### src/rtl/io_debounce.sv
// io_debounce -- pad input conditioner in front of the binary counter core.
//
// Each of NCH raw pad levels is synchronised to wb_clk_i with two flops. It is
// then sampled once per prescaled tick. A new level is accepted only after
// STABLE consecutive tick samples disagree with the current level. The
// accepted level is registered, and a one-cycle rise/fall pulse is raised on
// the cycle the new level first appears.
//
// Optional feature (macro IO_DEBOUNCE_GLITCH_CNT_EN): adds a saturating 8-bit
// glitch counter per channel. A glitch is an aborted count. The counters are
// cleared by glitch_clr_i or by reset.
//
// Ports:
//   wb_clk_i      in   1        single clock
//   wb_rst_i      in   1        synchronous, active-high reset
//   en_i          in   1        debounce enable; 0 freezes sampling
//   pad_i         in   NCH      raw asynchronous pad levels
//   glitch_clr_i  in   1        (macro only) clear all glitch counters
//   glitch_cnt_o  out  NCH*8    (macro only) channel i in [8i+7:8i]
//   level_o       out  NCH      debounced level
//   rise_o        out  NCH      one-cycle pulse on level_o 0->1
//   fall_o        out  NCH      one-cycle pulse on level_o 1->0
//   tick_o        out  1        sample tick (debug/test)

module io_debounce #(
  parameter int NCH       = 4,
  parameter int PRESCALE  = 256,
  parameter int STABLE    = 4,
  parameter int RST_LEVEL = 0
) (
  input  logic             wb_clk_i,
  input  logic             wb_rst_i,
  input  logic             en_i,
  input  logic [NCH-1:0]   pad_i,
`ifdef IO_DEBOUNCE_GLITCH_CNT_EN
  input  logic             glitch_clr_i,
  output logic [NCH*8-1:0] glitch_cnt_o,
`endif
  output logic [NCH-1:0]   level_o,
  output logic [NCH-1:0]   rise_o,
  output logic [NCH-1:0]   fall_o,
  output logic             tick_o
);

  // PRESCALE=1 still needs a 1-bit counter that simply stays at 0.
  localparam int PW = (PRESCALE > 1) ? $clog2(PRESCALE) : 1;
  localparam int CW = $clog2(STABLE);

  localparam logic [PW-1:0]  PS_LAST = PW'(PRESCALE - 1);
  localparam logic [CW-1:0]  C_LAST  = CW'(STABLE - 1);
  localparam logic [NCH-1:0] RST_VEC = {NCH{RST_LEVEL != 0}};

  logic [NCH-1:0] sync1;
  logic [NCH-1:0] sync2;
  logic [PW-1:0]  ps_cnt;
  logic           tick;
  logic [CW-1:0]  stab_cnt [NCH];

  // Synchroniser runs regardless of en_i.
  always_ff @(posedge wb_clk_i) begin
    if (wb_rst_i) begin
      sync1 <= RST_VEC;
      sync2 <= RST_VEC;
    end else begin
      sync1 <= pad_i;
      sync2 <= sync1;
    end
  end

  // Prescaler. Holding it at 0 while disabled makes the first tick after
  // re-enable land a full prescale period later.
  always_ff @(posedge wb_clk_i) begin
    if (wb_rst_i || !en_i) begin
      ps_cnt <= '0;
    end else if (ps_cnt == PS_LAST) begin
      ps_cnt <= '0;
    end else begin
      ps_cnt <= ps_cnt + PW'(1);
    end
  end

  assign tick   = en_i && !wb_rst_i && (ps_cnt == PS_LAST);
  assign tick_o = tick;

  // Per-channel stability counters and the debounced level. A tick sample
  // that agrees with level_o discards any partial count.
  always_ff @(posedge wb_clk_i) begin
    if (wb_rst_i) begin
      level_o <= RST_VEC;
      rise_o  <= '0;
      fall_o  <= '0;
      for (int i = 0; i < NCH; i++) begin
        stab_cnt[i] <= '0;
      end
    end else begin
      rise_o <= '0;
      fall_o <= '0;
      if (tick) begin
        for (int i = 0; i < NCH; i++) begin
          if (sync2[i] == level_o[i]) begin
            stab_cnt[i] <= '0;
          end else if (stab_cnt[i] == C_LAST) begin
            level_o[i]  <= sync2[i];
            stab_cnt[i] <= '0;
            rise_o[i]   <= sync2[i];
            fall_o[i]   <= ~sync2[i];
          end else begin
            stab_cnt[i] <= stab_cnt[i] + CW'(1);
          end
        end
      end
    end
  end

`ifdef IO_DEBOUNCE_GLITCH_CNT_EN
  logic [7:0] glitch_cnt [NCH];

  // A glitch is a tick that resets a non-zero stability count.
  // The clear input takes priority over an increment in the same cycle.
  always_ff @(posedge wb_clk_i) begin
    if (wb_rst_i || glitch_clr_i) begin
      for (int i = 0; i < NCH; i++) begin
        glitch_cnt[i] <= '0;
      end
    end else if (tick) begin
      for (int i = 0; i < NCH; i++) begin
        if ((sync2[i] == level_o[i]) && (stab_cnt[i] != '0) &&
            (glitch_cnt[i] != 8'hFF)) begin
          glitch_cnt[i] <= glitch_cnt[i] + 8'd1;
        end
      end
    end
  end

  always_comb begin
    glitch_cnt_o = '0;
    for (int i = 0; i < NCH; i++) begin
      glitch_cnt_o[8*i +: 8] = glitch_cnt[i];
    end
  end
`endif

endmodule

### config.mk
export PLATFORM = asap7
export DESIGN_NAME = io_debounce
export DESIGN_NICKNAME = d
export VERILOG_FILES = /design/src/rtl/io_debounce.sv
export SDC_FILE = /design/constraint.sdc
export NUM_CORES = 1
export LEC_CHECK = 0
export BUFFER_PORTS_ARGS = -buffer_cell BUFx2_ASAP7_75t_R
export CORE_ASPECT_RATIO = 0.5
export CORE_MARGIN = 1.5
export CORE_UTILIZATION = 40
export CORNER = TC
export DETAILED_ROUTE_END_ITERATION = 12
export GPL_TIMING_DRIVEN = 0
export SLEW_MARGIN = 20
export SYNTH_ARGS = -nofsm -noshare
export SYNTH_HDL_FRONTEND = slang
export SYNTH_SLANG_ARGS = --single-unit
### constraint.sdc
# times in ps, capacitances in fF
create_clock -name wb_clk_i -period 365 [get_ports wb_clk_i]
set_input_delay 73 -clock wb_clk_i [delete_from_list [all_inputs] [get_ports wb_clk_i]]
set_output_delay 73 -clock wb_clk_i [all_outputs]
set_load 2 [all_outputs]
### asap7_excerpts/config.mk
# Excerpt of asap7/config.mk
# A value set with ?= is a default, which the design's own settings replace.
export DONT_USE_CELLS          = *x1p*_ASAP7* *xp*_ASAP7*
export DONT_USE_CELLS          += SDF* ICG*
export IO_PLACER_H             ?= M4
export IO_PLACER_V             ?= M5
export PLACE_DENSITY ?= 0.60
export MIN_ROUTING_LAYER       ?= M2
export MIN_CLK_ROUTING_LAYER   ?= M4
export MAX_ROUTING_LAYER       ?= M7
### asap7_excerpts/tech.lef
# Excerpt of asap7/lef/asap7_tech_1x_201209.lef
LAYER M1
  TYPE ROUTING ;
  DIRECTION VERTICAL ;
  PITCH 0.036 ;
  WIDTH 0.018 ;
END M1
LAYER M2
  TYPE ROUTING ;
  DIRECTION HORIZONTAL ;
  WIDTH 0.018 ;
  PITCH 0.045 0.036 ;
END M2
LAYER M3
  TYPE ROUTING ;
  DIRECTION VERTICAL ;
  PITCH 0.036 ;
  WIDTH 0.018 ;
END M3
LAYER M4
  TYPE ROUTING ;
  DIRECTION HORIZONTAL ;
  PITCH 0.048 ;
  WIDTH 0.024 ;
END M4
LAYER M5
  TYPE ROUTING ;
  DIRECTION VERTICAL ;
  PITCH 0.048 ;
  WIDTH 0.024 ;
END M5
LAYER M6
  TYPE ROUTING ;
  DIRECTION HORIZONTAL ;
  PITCH 0.064 ;
  WIDTH 0.032 ;
END M6
LAYER M7
  TYPE ROUTING ;
  DIRECTION VERTICAL ;
  PITCH 0.064 ;
  WIDTH 0.032 ;
  TYPE ROUTING ;
  DIRECTION VERTICAL ;
END M7
# Excerpt of asap7/lef/asap7sc7p5t_28_R_1x_220121a.lef
SITE asap7sc7p5t
  CLASS CORE ;
  SIZE 0.054 BY 0.270 ;
END asap7sc7p5t
### asap7_excerpts/setRC.tcl
# Excerpt of asap7/setRC.tcl
# Resistance in kohm and capacitance in fF, per um of wire. Final timing uses extracted values instead.
set_layer_rc -layer M2 -resistance 4.62311E-02 -capacitance 1.84542E-01
set_layer_rc -layer M3 -resistance 3.63251E-02 -capacitance 1.53955E-01
set_layer_rc -layer M4 -resistance 2.03083E-02 -capacitance 1.89434E-01
set_layer_rc -layer M5 -resistance 1.93005E-02 -capacitance 1.71593E-01
set_layer_rc -layer M6 -resistance 1.18619E-02 -capacitance 1.76146E-01
set_layer_rc -layer M7 -resistance 1.25311E-02 -capacitance 1.47030E-01
set_wire_rc -signal -resistance 3.23151E-02 -capacitance 1.73323E-01
set_wire_rc -clock -resistance 5.13971E-02 -capacitance 1.44549E-01
### asap7_excerpts/cells.lib
/* Excerpt of the cell library that the flow read, with its values unchanged. Cells: for some kinds
   of gate, the type with the most instances after synthesis of run 1. Some cells of the worst setup
   path after synthesis of run 1 are included. Delay tables are given for some arcs of that path,
   cut to the rows and columns near its slews and loads. The other tables are samples, cut to their
   first index points. Units and nominal conditions, the same in each file, are given once. Other
   cells, attributes and tables are omitted. */
/* asap7/lib/NLDM/asap7sc7p5t_INVBUF_RVT_TT_nldm_220122.lib.gz */
library (asap7sc7p5t_INVBUF_RVT_TT_nldm_211120) {
  delay_model : table_lookup;
  capacitive_load_unit (1,ff);
  leakage_power_unit : "1pW";
  time_unit : "1ps";
  voltage_unit : "1V";
  nom_temperature : 25;
  nom_voltage : 0.7;
  operating_conditions (PVT_0P7V_25C) {
    process : 1;
    temperature : 25;
    voltage : 0.7;
  }
  lu_table_template (delay_template_7x7_x1) {
    variable_1 : input_net_transition;
    variable_2 : total_output_net_capacitance;
  }
  cell (BUFx2_ASAP7_75t_R) {
    area : 0.0729;
    pin (Y) {
      direction : output;
      function : "A";
      max_capacitance : 92.16;
      timing () {
        related_pin : "A";
        timing_sense : positive_unate;
        timing_type : combinational;
        cell_rise (delay_template_7x7_x1) {
          index_1 ("10, 20");
          index_2 ("2.88, 5.76, 11.52");
          values ( \
            "22.2233, 28.3809, 39.8884", \
            "25.515, 31.5351, 43.0399" \
          );
        }
        cell_fall (delay_template_7x7_x1) {
          index_1 ("5, 10, 20");
          index_2 ("2.88, 5.76, 11.52");
          values ( \
            "21.5177, 26.7805, 36.4587", \
            "23.2247, 28.4881, 38.1668", \
            "26.8191, 32.0155, 41.7962" \
          );
        }
      }
    }
    pin (A) {
      direction : input;
      capacitance : 0.534279;
    }
  }
  cell (INVx1_ASAP7_75t_R) {
    area : 0.04374;
    leakage_power () {
      value : 51.1588;
    }
    pin (Y) {
      direction : output;
      function : "!A";
      max_capacitance : 46.08;
      timing () {
        related_pin : "A";
        timing_sense : negative_unate;
        timing_type : combinational;
        cell_rise (delay_template_7x7_x1) {
          index_1 ("20, 40, 80");
          index_2 ("0.72, 1.44");
          values ( \
            "11.5932, 15.2686", \
            "15.6899, 20.6986", \
            "21.0838, 28.1233" \
          );
        }
      }
    }
    pin (A) {
      direction : input;
      capacitance : 0.619928;
    }
  }
}
/* asap7/lib/NLDM/asap7sc7p5t_SEQ_RVT_TT_nldm_220123.lib */
library (asap7sc7p5t_SEQ_RVT_TT_nldm_220123) {
  power_lut_template (passive_power_template_7x1) {
    variable_1 : input_transition_time;
  }
  cell (DFFHQNx1_ASAP7_75t_R) {
    area : 0.2916;
    leakage_power () {
      value : 229.737;
    }
    pin (QN) {
      direction : output;
      function : "IQN";
      max_capacitance : 46.08;
    }
    pin (CLK) {
      direction : input;
      capacitance : 0.474736;
      internal_power () {
        when : "(!D * !QN)";
        fall_power (passive_power_template_7x1) {
          index_1 ("5, 10");
          values ( \
            "0.573837, 0.570405" \
          );
        }
      }
    }
    pin (D) {
      direction : input;
      capacitance : 0.558822;
    }
    ff (IQN,IQNN) {
      clocked_on : "CLK";
      next_state : "!D";
    }
  }
}
/* asap7/lib/NLDM/asap7sc7p5t_SIMPLE_RVT_TT_nldm_211120.lib.gz */
library (asap7sc7p5t_SIMPLE_RVT_TT_nldm_211120) {
  lu_table_template (delay_template_7x7_x1) {
    variable_1 : input_net_transition;
    variable_2 : total_output_net_capacitance;
  }
  power_lut_template (power_template_7x7_x1) {
    variable_1 : input_transition_time;
    variable_2 : total_output_net_capacitance;
  }
  cell (AND3x1_ASAP7_75t_R) {
    area : 0.08748;
    pin (Y) {
      direction : output;
      function : "(A * B * C)";
      max_capacitance : 46.08;
      timing () {
        related_pin : "C";
        timing_sense : positive_unate;
        timing_type : combinational;
        cell_rise (delay_template_7x7_x1) {
          index_1 ("10, 20, 40");
          index_2 ("0.72, 1.44, 2.88");
          values ( \
            "24.2844, 28.0267, 34.4878", \
            "26.0358, 29.7683, 36.2138", \
            "28.9377, 32.7618, 39.3041" \
          );
        }
      }
    }
    pin (A) {
      direction : input;
      capacitance : 0.589755;
    }
    pin (B) {
      direction : input;
      capacitance : 0.553015;
    }
    pin (C) {
      direction : input;
      capacitance : 0.55229;
    }
  }
  cell (AND4x1_ASAP7_75t_R) {
    area : 0.10206;
    leakage_power () {
      value : 92.1278;
    }
    pin (Y) {
      direction : output;
      function : "(A * B * C * D)";
      max_capacitance : 46.08;
    }
    pin (A) {
      direction : input;
      capacitance : 0.59462;
    }
    pin (B) {
      direction : input;
      capacitance : 0.552521;
    }
    pin (C) {
      direction : input;
      capacitance : 0.549304;
    }
    pin (D) {
      direction : input;
      capacitance : 0.567779;
    }
  }
  cell (NOR2x1_ASAP7_75t_R) {
    area : 0.08748;
    leakage_power () {
      value : 82.0628;
    }
    pin (Y) {
      direction : output;
      function : "(!A * !B)";
      max_capacitance : 46.08;
    }
    pin (A) {
      direction : input;
      capacitance : 1.00136;
    }
    pin (B) {
      direction : input;
      capacitance : 1.01718;
    }
  }
  cell (XOR2x2_ASAP7_75t_R) {
    area : 0.16038;
    leakage_power () {
      value : 239.295;
    }
    pin (Y) {
      direction : output;
      function : "(A * !B) + (!A * B)";
      max_capacitance : 92.16;
      internal_power () {
        related_pin : "B";
        when : "!A";
        rise_power (power_template_7x7_x1) {
          index_1 ("5, 10");
          index_2 ("1.44, 2.88, 5.76");
          values ( \
            "0.198059, 0.204253, 0.212171", \
            "0.195256, 0.201792, 0.20982" \
          );
        }
      }
    }
    pin (A) {
      direction : input;
      capacitance : 0.920837;
    }
    pin (B) {
      direction : input;
      capacitance : 0.972031;
    }
  }
}
Use of the excerpt's cells after synthesis of run 1 --
Cells by type:
- DFFHQNx1 | count 36, area of all instances 10.498 µm²
- INVx1 | count 27, area of all instances 1.181 µm²
- XOR2x2 | count 10, area of all instances 1.604 µm²
- AND4x1 | count 8, area of all instances 0.816 µm²
- AND3x1 | count 6, area of all instances 0.525 µm²
- NOR2x1 | count 6, area of all instances 0.525 µm²
- BUFx2 | count 3, area of all instances 0.219 µm²
- other types (15) | count 46, area of all instances 4.680 µm²
- all cells | count 142, area of all instances 20.048 µm²

Slew, load and delay along the worst setup path after synthesis of run 1 --
No wires, ideal clock.
Launch: kind input to output, arrival at the input port 73.0 ps
Arc by arc:
- BUFx2 | pins A->Y, edges fall->fall, input slew 0.0 ps, fanout 6, load capacitance 5.23 fF, arc delay 24.1 ps
- INVx1 | pins A->Y, edges fall->rise, input slew 21.9 ps, fanout 2, load capacitance 1.09 fF, arc delay 13.9 ps
- AND3x1 | pins C->Y, edges rise->rise, input slew 15.7 ps, fanout 1, load capacitance 0.53 fF, arc delay 24.3 ps
- BUFx2 | pins A->Y, edges rise->rise, input slew 11.3 ps, fanout 10, load capacitance 5.91 fF, arc delay 29.1 ps
- AND2x4 | pins B->Y, edges rise->rise, input slew 29.5 ps, fanout 6, load capacitance 4.54 fF, arc delay 27.8 ps
At the end point: arrival time 192.2 ps, data required time 292.0 ps, slack 99.8 ps

==> reports/qor.txt, run 1 <==
FF-to-FF Start = ps_cnt[0]
GR Util All Layers = 3.84%
Max cap viols = 0
Max-slew violation count = 0
Synth top area share = 52.4%
Share of layout cells above drive strength 1 = 38.7%
Synth cell types = 22
R2R setup slack = 99 ps
Measured slew at the worst slew-check pin = 50.0 ps
YS warnings = 1
Worst setup EP type = primary output
DRC = 0
H-tree depth = 2
Final wirelength = 314 um
Sequential share of power = 57.7%
Total power = 205 uW
Pwr per Cell Area = 8790 nW/um2
First-pass GRT wire length = 511 um
Clock Sinks = 36
Num CTS Buffers = 5
VDD IR max = 2750 uV
Slew HR = 84.4%
Design area = 23.3 um2
Setup-failing EPs final = 0
Largest family of logic cells by synthesized area = simple AND/OR/NAND/NOR gates
Post-CTS resize count = 0
Synth Instances = 142
Vias per cell = 6.12
Hold path endpoint = sync2[1]
Cell Area, Synth = 20.0 um2
Simple logic cell fraction of the synthesized area = 23.1%
Minimum hold slack = 35.3 ps
Initial core utilization = 41.3%
Worst setup SP type = flip-flop
Post-route insts no fill = 204
Bufs on Longest Clock Path = 2
M4 Wirelength = 22 um
Final core occ = 48.0%
Worst Hold Class = in2reg
Total setup buffers inserted after CTS = 0
Largest net degree at the start of global routing = 12
Sw frac = 20.7%
Fin crit share = 88.8%
Skew final = 5.03 ps
Synth top area cells = DFFHQNx1 52%, XOR2x2 8.0%, INVx1 5.9%
Die footprint = 104 um2
Detailed Routing Iterations Pass 1 = 2
Complex-gate fraction of the synthesized area = 9.09%
P_leak = 21.2 nW
Synthesis-stage register bit count = 36
Total internal power = 162 uW
Hold depth = 2
R2R cell count = 5
Leading area contributor after synthesis = DFFHQNx1
Worst slack at placement = 66.9 ps
Die span in x = 13.0 um
Layout Area Growth over Synthesis = 16.2%
Crit path required time = 292 ps
DR top layer = M5
Final hold vios = 0
DP Wirelength = 233 um
Die Ht = 8.01 um
Iteration-0 DRC Markers = 28
# rows = 18
Xor-xnor portion of the synthesized cell area = 8.00%
Core area = 48.6 um2
WL M2 = 131 um
Synthesized Nets = 149
Post-synthesis sequential area ratio = 52.4%
Placed Cells = 196
RSZ-0062 raised after global routing = no
Hold buffers post-CTS = 0
Placement Cell Area = 22.4 um2
Worst Setup Slack, final = 41.0 ps
Clock group share of total power = 39.0%
WL/cell = 1.54 um
Syn Area/Cell = 0.141 um2
Layout net count = 174
Post-route antenna net violation count = 0
Setup TNS Final = 0 ps
Hold Crit Start = wb_rst_i
I/O pin cnt = 20
Clock Pin Slew Worst Setup and Hold Paths = 34 ps
Comb pwr share = 3.2%
NetSw = 42.4 uW
CP arrival = 251 ps
Critical path class = reg2out
Outcome = finished, final reports clean
F_max = 3090 MHz
CTS tree = built
Ant diodes = 0
Reg-to-reg endpoint = level_o[3]
Worst-skew pair later-pin latency = 52 ps
CTS Root Cell = BUFx2
Vias in the first global route = 1175
Grt total ovfl = 0
Adder-cell area share of the yosys netlist = 0%
Critical-path maximum fanout = 6
Routability Congestion = 0.539
Final min period = 324 ps
M3 WL post-DR = 141 um
IO Port Bufs = 18
Via count = 1249
## flip-flops by register name, indices dropped and copies added, names as in the netlist
name	flops
rise_o	4
sync1	4
stab_cnt	8
ps_cnt	8
sync2	4
level_o	4
fall_o	4
## critical path, stage by stage (launching register included)
cell and delay (ps):
DFFHQNx1 73, OR4x2 59, NOR2x1 20, AND2x4 25, BUFx2 23
## final cells by class
cell class	instances	area, um2
well taps	36	1.05
fillers	220	25.3
plain buffers	4	0.306
inverters	27	1.18
repair buffers	18	1.31
flip-flops and latches	36	10.5
multi-input cells	75	8.06
clock buffers	8	0.889
## worst max path at each step
| stage | startpoint | endpoint | slack [ps] | cells after the start |
|---|---|---|---|---|
| detailed placement | wb_rst_i | tick_o | 67 | 6 |
| floorplan | wb_rst_i | tick_o | 100 | 5 |
| finish | ps_cnt[0] | tick_o | 41 | 4 |
| global route | ps_cnt[0] | tick_o | 30 | 4 |
| global placement | wb_rst_i | tick_o | 68 | 6 |
| CTS | ps_cnt[0] | tick_o | 38 | 4 |
## power groups by stage
stage               Sequential [mW]  Combinational [mW]  Clock (mW)
floorplan                     0.123             0.00505           0
global placement              0.123             0.00658           0
detailed placement            0.123             0.00664           0
CTS                           0.118             0.00665      0.0811
global route                  0.118             0.00693      0.0851
finish                        0.118             0.00660      0.0799
## layer usage
layer,up-vias,global-route usage [%]
M4,16,1.92
M2,646,8.16
M6,0,0
M7,-,0
M5,0,2.32
M1,521,-
M3,66,6.63
## kinds of logic (layout without fill, tap and decap cells)
family                 after synthesis  in the layout
AND/OR/NAND/NOR                     48             48
flip-flops                          36             36
buffers and inverters               31             57
AO/OA/AOI/OAI                       17             17
XOR/XNOR                            10             10
## Yosys cell counts
cell type / count
AND2x2: 8
AND2x4: 1
AND3x1: 6
AND3x2: 6
AND4x1: 8
AND5x1: 1
AO21x1: 4
AO32x1: 4
BUFx2: 3
BUFx3: 1
DFFHQNx1: 36
INVx1: 27
NAND2x1: 2
NOR2x1: 6
OA211x2: 4
OA21x2: 3
OAI21x1: 2
OR2x2: 2
OR3x1: 3
OR4x2: 1
OR5x1: 4
XOR2x2: 10
## cells in the final DEF, fill, tap and decap left out, types with 6 or more instances in the layout
cell / synthesis / routed
NOR2x1: 6 / 6
BUFx2: 3 / 26
AND3x1: 6 / 6
AND4x1: 8 / 8
AND3x2: 6 / 6
INVx1: 27 / 27
DFFHQNx1: 36 / 36
AND2x2: 8 / 8
XOR2x2: 10 / 10
No activity file was read; power rests on OpenSTA's default activity.
==> run 2: changes to the inputs <==
--- a/config.mk
+++ b/config.mk
@@ -6,12 +6,15 @@
 export NUM_CORES = 1
 export LEC_CHECK = 0
 export BUFFER_PORTS_ARGS = -buffer_cell BUFx2_ASAP7_75t_R
+export CELL_PAD_IN_SITES_DETAIL_PLACEMENT = 0
+export CELL_PAD_IN_SITES_GLOBAL_PLACEMENT = 1
 export CORE_ASPECT_RATIO = 0.5
 export CORE_MARGIN = 1.5
 export CORE_UTILIZATION = 40
 export CORNER = TC
 export DETAILED_ROUTE_END_ITERATION = 12
 export GPL_TIMING_DRIVEN = 0
+export PLACE_DENSITY_LB_ADDON = 0.1
 export SLEW_MARGIN = 20
 export SYNTH_ARGS = -nofsm -noshare
 export SYNTH_HDL_FRONTEND = slang
==> reports/qor.txt, run 2 (same netlist as run 1, synthesis figures left out) <==
Total setup buffers inserted after CTS = 0 (unchanged)
WL/cell = 1.54 um (+0.20%)
Regs by FF count = ps_cnt (8), stab_cnt (8)
Final wirelength = 310 um (-1.3%)
Die Ht = 8.01 um (unchanged)
Total power = 173 uW (-15%)
Comb pwr share = 3.8% (+0.6 points)
Post-CTS resize count = 0 (unchanged)
First-pass GRT wire length = 507 um (-0.78%)
CP Cell Sequence = OR4x2 > NOR2x1 > AND2x4 > BUFx2
Initial core utilization = 41.3% (unchanged)
Skew final = 3.60 ps (-1.43 ps)
Fillcell total = 241 (+9.5%)
H-tree depth = 2 (unchanged)
DRC = 0 (unchanged)
I/O pin cnt = 20 (unchanged)
Largest net degree at the start of global routing = 11 (-1)
Worst setup SP type = flip-flop
Vias per cell = 5.97 (-2.5%)
VDD IR max = 2160 uV (-22%)
FF-to-FF Start = ps_cnt[0]
Clock Sinks = 36 (unchanged)
Iteration-0 DRC Markers = 20 (-29%)
Slew HR = 84.4% (about the same)
Crit path largest cell delay = 72 ps (about the same)
Layout Area Growth over Synthesis = 13.6%
Most frequent cells in the layout = 36 x DFFHQNx1, 27 x INVx1, 26 x BUFx2
Setup TNS Final = 0 ps (unchanged)
Worst setup EP type = primary output
Worst-skew pair later-pin latency = 50 ps (-2 ps)
Crit. Startpoint = ps_cnt[0]
Max cap viols = 0 (unchanged)
NetSw = 38.2 uW (-9.9%)
# rows = 18 (unchanged)
Top delay family on crit path = simple AND/OR/NAND/NOR gates
Bufs on Longest Clock Path = 2 (unchanged)
Critical path class = reg2out
Pwr per Cell Area = 7600 nW/um2 (-14%)
Hold depth = 2 (unchanged)
P_leak = 20.5 nW (-3.5%)
Sw frac = 22.1% (+1.4 points)
Fin crit share = 88.0% (-0.77 points)
Number of cells on the critical path = 4 (unchanged)
WL M2 = 140 um (+6.9%)
M3 WL post-DR = 131 um (-7.1%)
CP arrival = 248 ps (-3 ps)
Via count = 1200 (-3.9%)
CP max stage cell = DFFHQNx1
R2R cell count = 5 (unchanged)
Sequential share of power = 68.4% (+11 points)
Share of layout cells above drive strength 1 = 37.6% (-1.1 points)
Final min period = 321 ps (-2.80 ps)
Layout net count = 174 (unchanged)
Total internal power = 135 uW (-17%)
Die footprint = 104 um2 (unchanged)
Vias in the first global route = 1158 (-1.4%)
Core area = 48.6 um2 (unchanged)
Max-slew violation count = 0 (unchanged)
RSZ-0062 raised after global routing = no
Hold buffers post-CTS = 0 (unchanged)
Final hold vios = 0 (unchanged)
GR Util All Layers = 3.89% (+0.055 points)
Bufs and invs on worst path = 1 (unchanged)
Grt total ovfl = 0 (unchanged)
Commonest non-fill, non-tap cell in the layout = DFFHQNx1
Num CTS Buffers = 5 (unchanged)
Ant diodes = 0 (unchanged)
Setup-failing EPs final = 0 (unchanged)
CTS tree = built
Post-route antenna net violation count = 0 (unchanged)
CTS Root Cell = BUFx2
IO Port Bufs = 18 (unchanged)
Critical-path maximum fanout = 6 (unchanged)
DP Wirelength = 231 um (-0.95%)
Minimum hold slack = 37.5 ps (+2.17 ps)
Die span in x = 13.0 um (unchanged)
Hold Crit Start = pad_i[2]
Routability Congestion = 0.472 (-12%)
Outcome = finished, final reports clean
Worst Hold Class = in2reg
Crit path required time = 292 ps (about the same)
F_max = 3110 MHz (+0.87%)
M4 Wirelength = 24 um (+9.1%)
Clock group share of total power = 27.8% (-11 points)
Detailed Routing Iterations Pass 1 = 3 (+1)
Clock Pin Slew Worst Setup and Hold Paths = 29 ps (-5 ps)
Measured slew at the worst slew-check pin = 50.0 ps (-0.0444 ps)
==> run 2: worst paths after layout <==
kind	end	slack [ps]
setup / recovery	tick_o	44
hold / removal	sync1[2]	37
setup reg to reg	fall_o[0]	101
hold reg to reg	sync2[3]	46
==> run 2: per-stage QoR <==
step | std cells | area [um2] | setup WS, ps | util, %
2_1_floorplan | 142 | 20.0 | 99.8 | -
3_5_place_dp | 196 | 22.4 | 65.7 | 46.2
4_1_cts | 201 | 22.8 | 41.9 | 46.9
6_report | 201 | 22.8 | 43.8 | 46.9
5_1_grt | 201 | 22.8 | 33.8 | 46.9
3_3_place_gp | 196 | 22.4 | 67.2 | 46.2
==> run 2: power by group through the flow <==
| stage | clock network [mW] | registers, mW | logic (mW) |
|---|---|---|---|
| after floorplan | 0 | 0.123 | 0.00505 |
| after global placement | 0 | 0.123 | 0.00667 |
| after detailed placement | 0 | 0.123 | 0.00669 |
| after CTS | 0.0492 | 0.118 | 0.00670 |
| after global routing | 0.0526 | 0.118 | 0.00701 |
| final | 0.0481 | 0.118 | 0.00663 |
==> run 2: worst register-to-register path, delay by kind of cell (launching register included) <==
family / cells / stage delay, ps
flops: 1 / 72
buf+inv: 1 / 30
simple gates: 4 / 151
==> run 2: metal layers <==
layer	GRT usage, %	share of wire (%)
M2	8.60	45
M5	1.61	4.2
M3	6.71	42
M4	2.35	7.7
M7	0	0
M6	0	0
==> run 2: final cells by class <==
| cell class | instances | area (um2) | share of cell area [%] |
|---|---|---|---|
| flip-flops and latches | 36 | 10.5 | 46.1 |
| multi-input cells | 75 | 8.06 | 35.4 |
| repair buffers | 18 | 1.31 | 5.76 |
| inverters | 27 | 1.18 | 5.19 |
| well taps | 36 | 1.05 | 4.61 |
| clock buffers | 5 | 0.365 | 1.60 |
| plain buffers | 4 | 0.306 | 1.34 |
==> run 3: changes to the inputs <==
--- a/config.mk
+++ b/config.mk
@@ -12,7 +12,9 @@
 export CORE_MARGIN = 1.5
 export CORE_UTILIZATION = 40
 export CORNER = TC
+export CTS_CLUSTER_SIZE = 8
 export DETAILED_ROUTE_END_ITERATION = 12
+export GPL_ROUTABILITY_DRIVEN = 0
 export GPL_TIMING_DRIVEN = 0
 export PLACE_DENSITY_LB_ADDON = 0.1
 export SLEW_MARGIN = 20
==> constraint.sdc (replaced) <==
# times in ps, capacitances in fF
create_clock -name wb_clk_i -period 320 [get_ports wb_clk_i]
set_input_delay 64 -clock wb_clk_i [delete_from_list [all_inputs] [get_ports wb_clk_i]]
set_output_delay 64 -clock wb_clk_i [all_outputs]
set_load 2 [all_outputs]
==> reports/qor.txt, run 3 (same netlist as run 1, synthesis figures left out) <==
NetSw = 43.7 uW (+14%)
Core area = 48.6 um2 (unchanged)
Minimum hold slack = 28.4 ps (-9.02 ps)
CTS Root Cell = BUFx2
Num CTS Buffers = 5 (unchanged)
Die footprint = 104 um2 (unchanged)
Comb pwr share = 4.0% (+0.2 points)
Fin crit share = 97.0%
RSZ-0062 raised after global routing = no
Fillcell total = 242 (+0.41%)
Clock group share of total power = 27.8% (about the same)
Layout net count = 175 (+0.57%)
Detailed Routing Iterations Pass 1 = 3 (unchanged)
Worst setup SP type = flip-flop
Setup-failing EPs final = 0 (unchanged)
Regs by FF count = ps_cnt (8), stab_cnt (8)
CP arrival = 246 ps (-2 ps)
Slew HR = 84.2% (-0.16 points)
Die Ht = 8.01 um (unchanged)
Initial core utilization = 41.3% (unchanged)
Worst setup EP type = primary output
H-tree depth = 2 (unchanged)
Sw frac = 22.1% (about the same)
CTS tree = built
Most frequent cells in the layout = 36 x DFFHQNx1, 27 x INVx1, 26 x BUFx2
Final min period = 310 ps
WL M2 = 140 um (unchanged)
Crit path required time = 256 ps (-36 ps)
Vias in the first global route = 1158 (unchanged)
Setup TNS Final = 0 ps (unchanged)
Iteration-0 DRC Markers = 20 (unchanged)
Skew final = 3.61 ps (+0.00876 ps)
DP Wirelength = 231 um (unchanged)
Via count = 1207 (+0.58%)
Total internal power = 154 uW (+14%)
Final wirelength = 310 um (unchanged)
Hold buffers post-CTS = 0 (unchanged)
M4 Wirelength = 24 um (unchanged)
Vias per cell = 5.98 (about the same)
Final hold vios = 0 (unchanged)
DRC = 0 (unchanged)
Max-slew violation count = 0 (unchanged)
WL/cell = 1.53 um (-0.50%)
Die span in x = 13.0 um (unchanged)
Sequential share of power = 68.2% (-0.2 points)
Placement Cell Area = 22.4 um2 (unchanged)
GR Util All Layers = 3.89% (unchanged)
P_leak = 20.6 nW (+0.69%)
Pwr per Cell Area = 8640 nW/um2 (+14%)
Worst Setup Slack, final = 9.73 ps (-34.1 ps)
Clock Sinks = 36 (unchanged)
Final core occ = 47.1% (+0.18 points)
Worst-skew pair later-pin latency = 50 ps (about the same)
Post-route antenna net violation count = 0 (unchanged)
Clock Pin Slew Worst Setup and Hold Paths = 29 ps (about the same)
Bufs on Longest Clock Path = 2 (unchanged)
Commonest non-fill, non-tap cell in the layout = DFFHQNx1
Grt total ovfl = 0 (unchanged)
Outcome = finished, final reports clean
# rows = 18 (unchanged)
Post-route insts no fill = 202 (+0.50%)
Total power = 198 uW (+14%)
Critical path class = reg2out
DR top layer = M5
Measured slew at the worst slew-check pin = 50.5 ps (+0.517 ps)
Ant diodes = 0 (unchanged)
Worst Hold Class = in2reg
Share of layout cells above drive strength 1 = 38.0% (+0.38 points)
Placed Cells = 196 (unchanged)
First-pass GRT wire length = 507 um (unchanged)
Layout Area Growth over Synthesis = 14.0%
Largest net degree at the start of global routing = 11 (unchanged)
I/O pin cnt = 20 (unchanged)
IO Port Bufs = 18 (unchanged)
F_max = 3220 MHz
Critical-path maximum fanout = 6 (unchanged)
Max cap viols = 0 (unchanged)
M3 WL post-DR = 131 um (unchanged)
Worst slack at placement = 38.7 ps (-27.0 ps)
VDD IR max = 2460 uV (+14%)
Design area = 22.9 um2 (+0.38%)
==> run 3: layer usage <==
layer  vias to the layer above  global-route usage (%)
M1                         520                       -
M2                         616                    8.60
M3                          53                    6.71
M4                          18                    2.35
M5                           0                    1.61
M6                           0                       0
M7                           -                       0
==> run 3: timing repair <==
item / CTS / global route
setup buffers: 0 / 1
hold endpoints to repair: 0 / 0
resized for setup: 0 / 0
endpoints found under the setup margin: 0 / 1
==> run 3: power groups by stage <==
stage	registers [mW]	clock network, mW	logic [mW]
final	0.135	0.0549	0.00788
after global routing	0.135	0.0599	0.00834
after CTS	0.135	0.0561	0.00764
after detailed placement	0.141	0	0.00763
after global placement	0.141	0	0.00761
after floorplan	0.141	0	0.00575
==> run 3: worst paths after layout <==
kind,from,cells after the start,endpoint,slack (ps)
min,pad_i[2],2,sync1[2],28
max reg2reg,ps_cnt[0],5,fall_o[2],59
max,ps_cnt[0],4,tick_o,10
min reg2reg,sync1[3],1,sync2[3],46
==> run 3: layout make-up <==
class                   count  area, um2  area share, %
plain buffers               4      0.306           1.34
clock buffers               5      0.365           1.59
repair buffers             19       1.40           6.12
flip-flops and latches     36       10.5           45.9
multi-input cells          75       8.06           35.3
well taps                  36       1.05           4.59
inverters                  27       1.18           5.17
==> run 3: critical path, cell delays in order (launching register included) <==
cell and delay (ps):
DFFHQNx1 71, OR4x2 58, NOR2x1 20, AND2x4 25, BUFx2 22
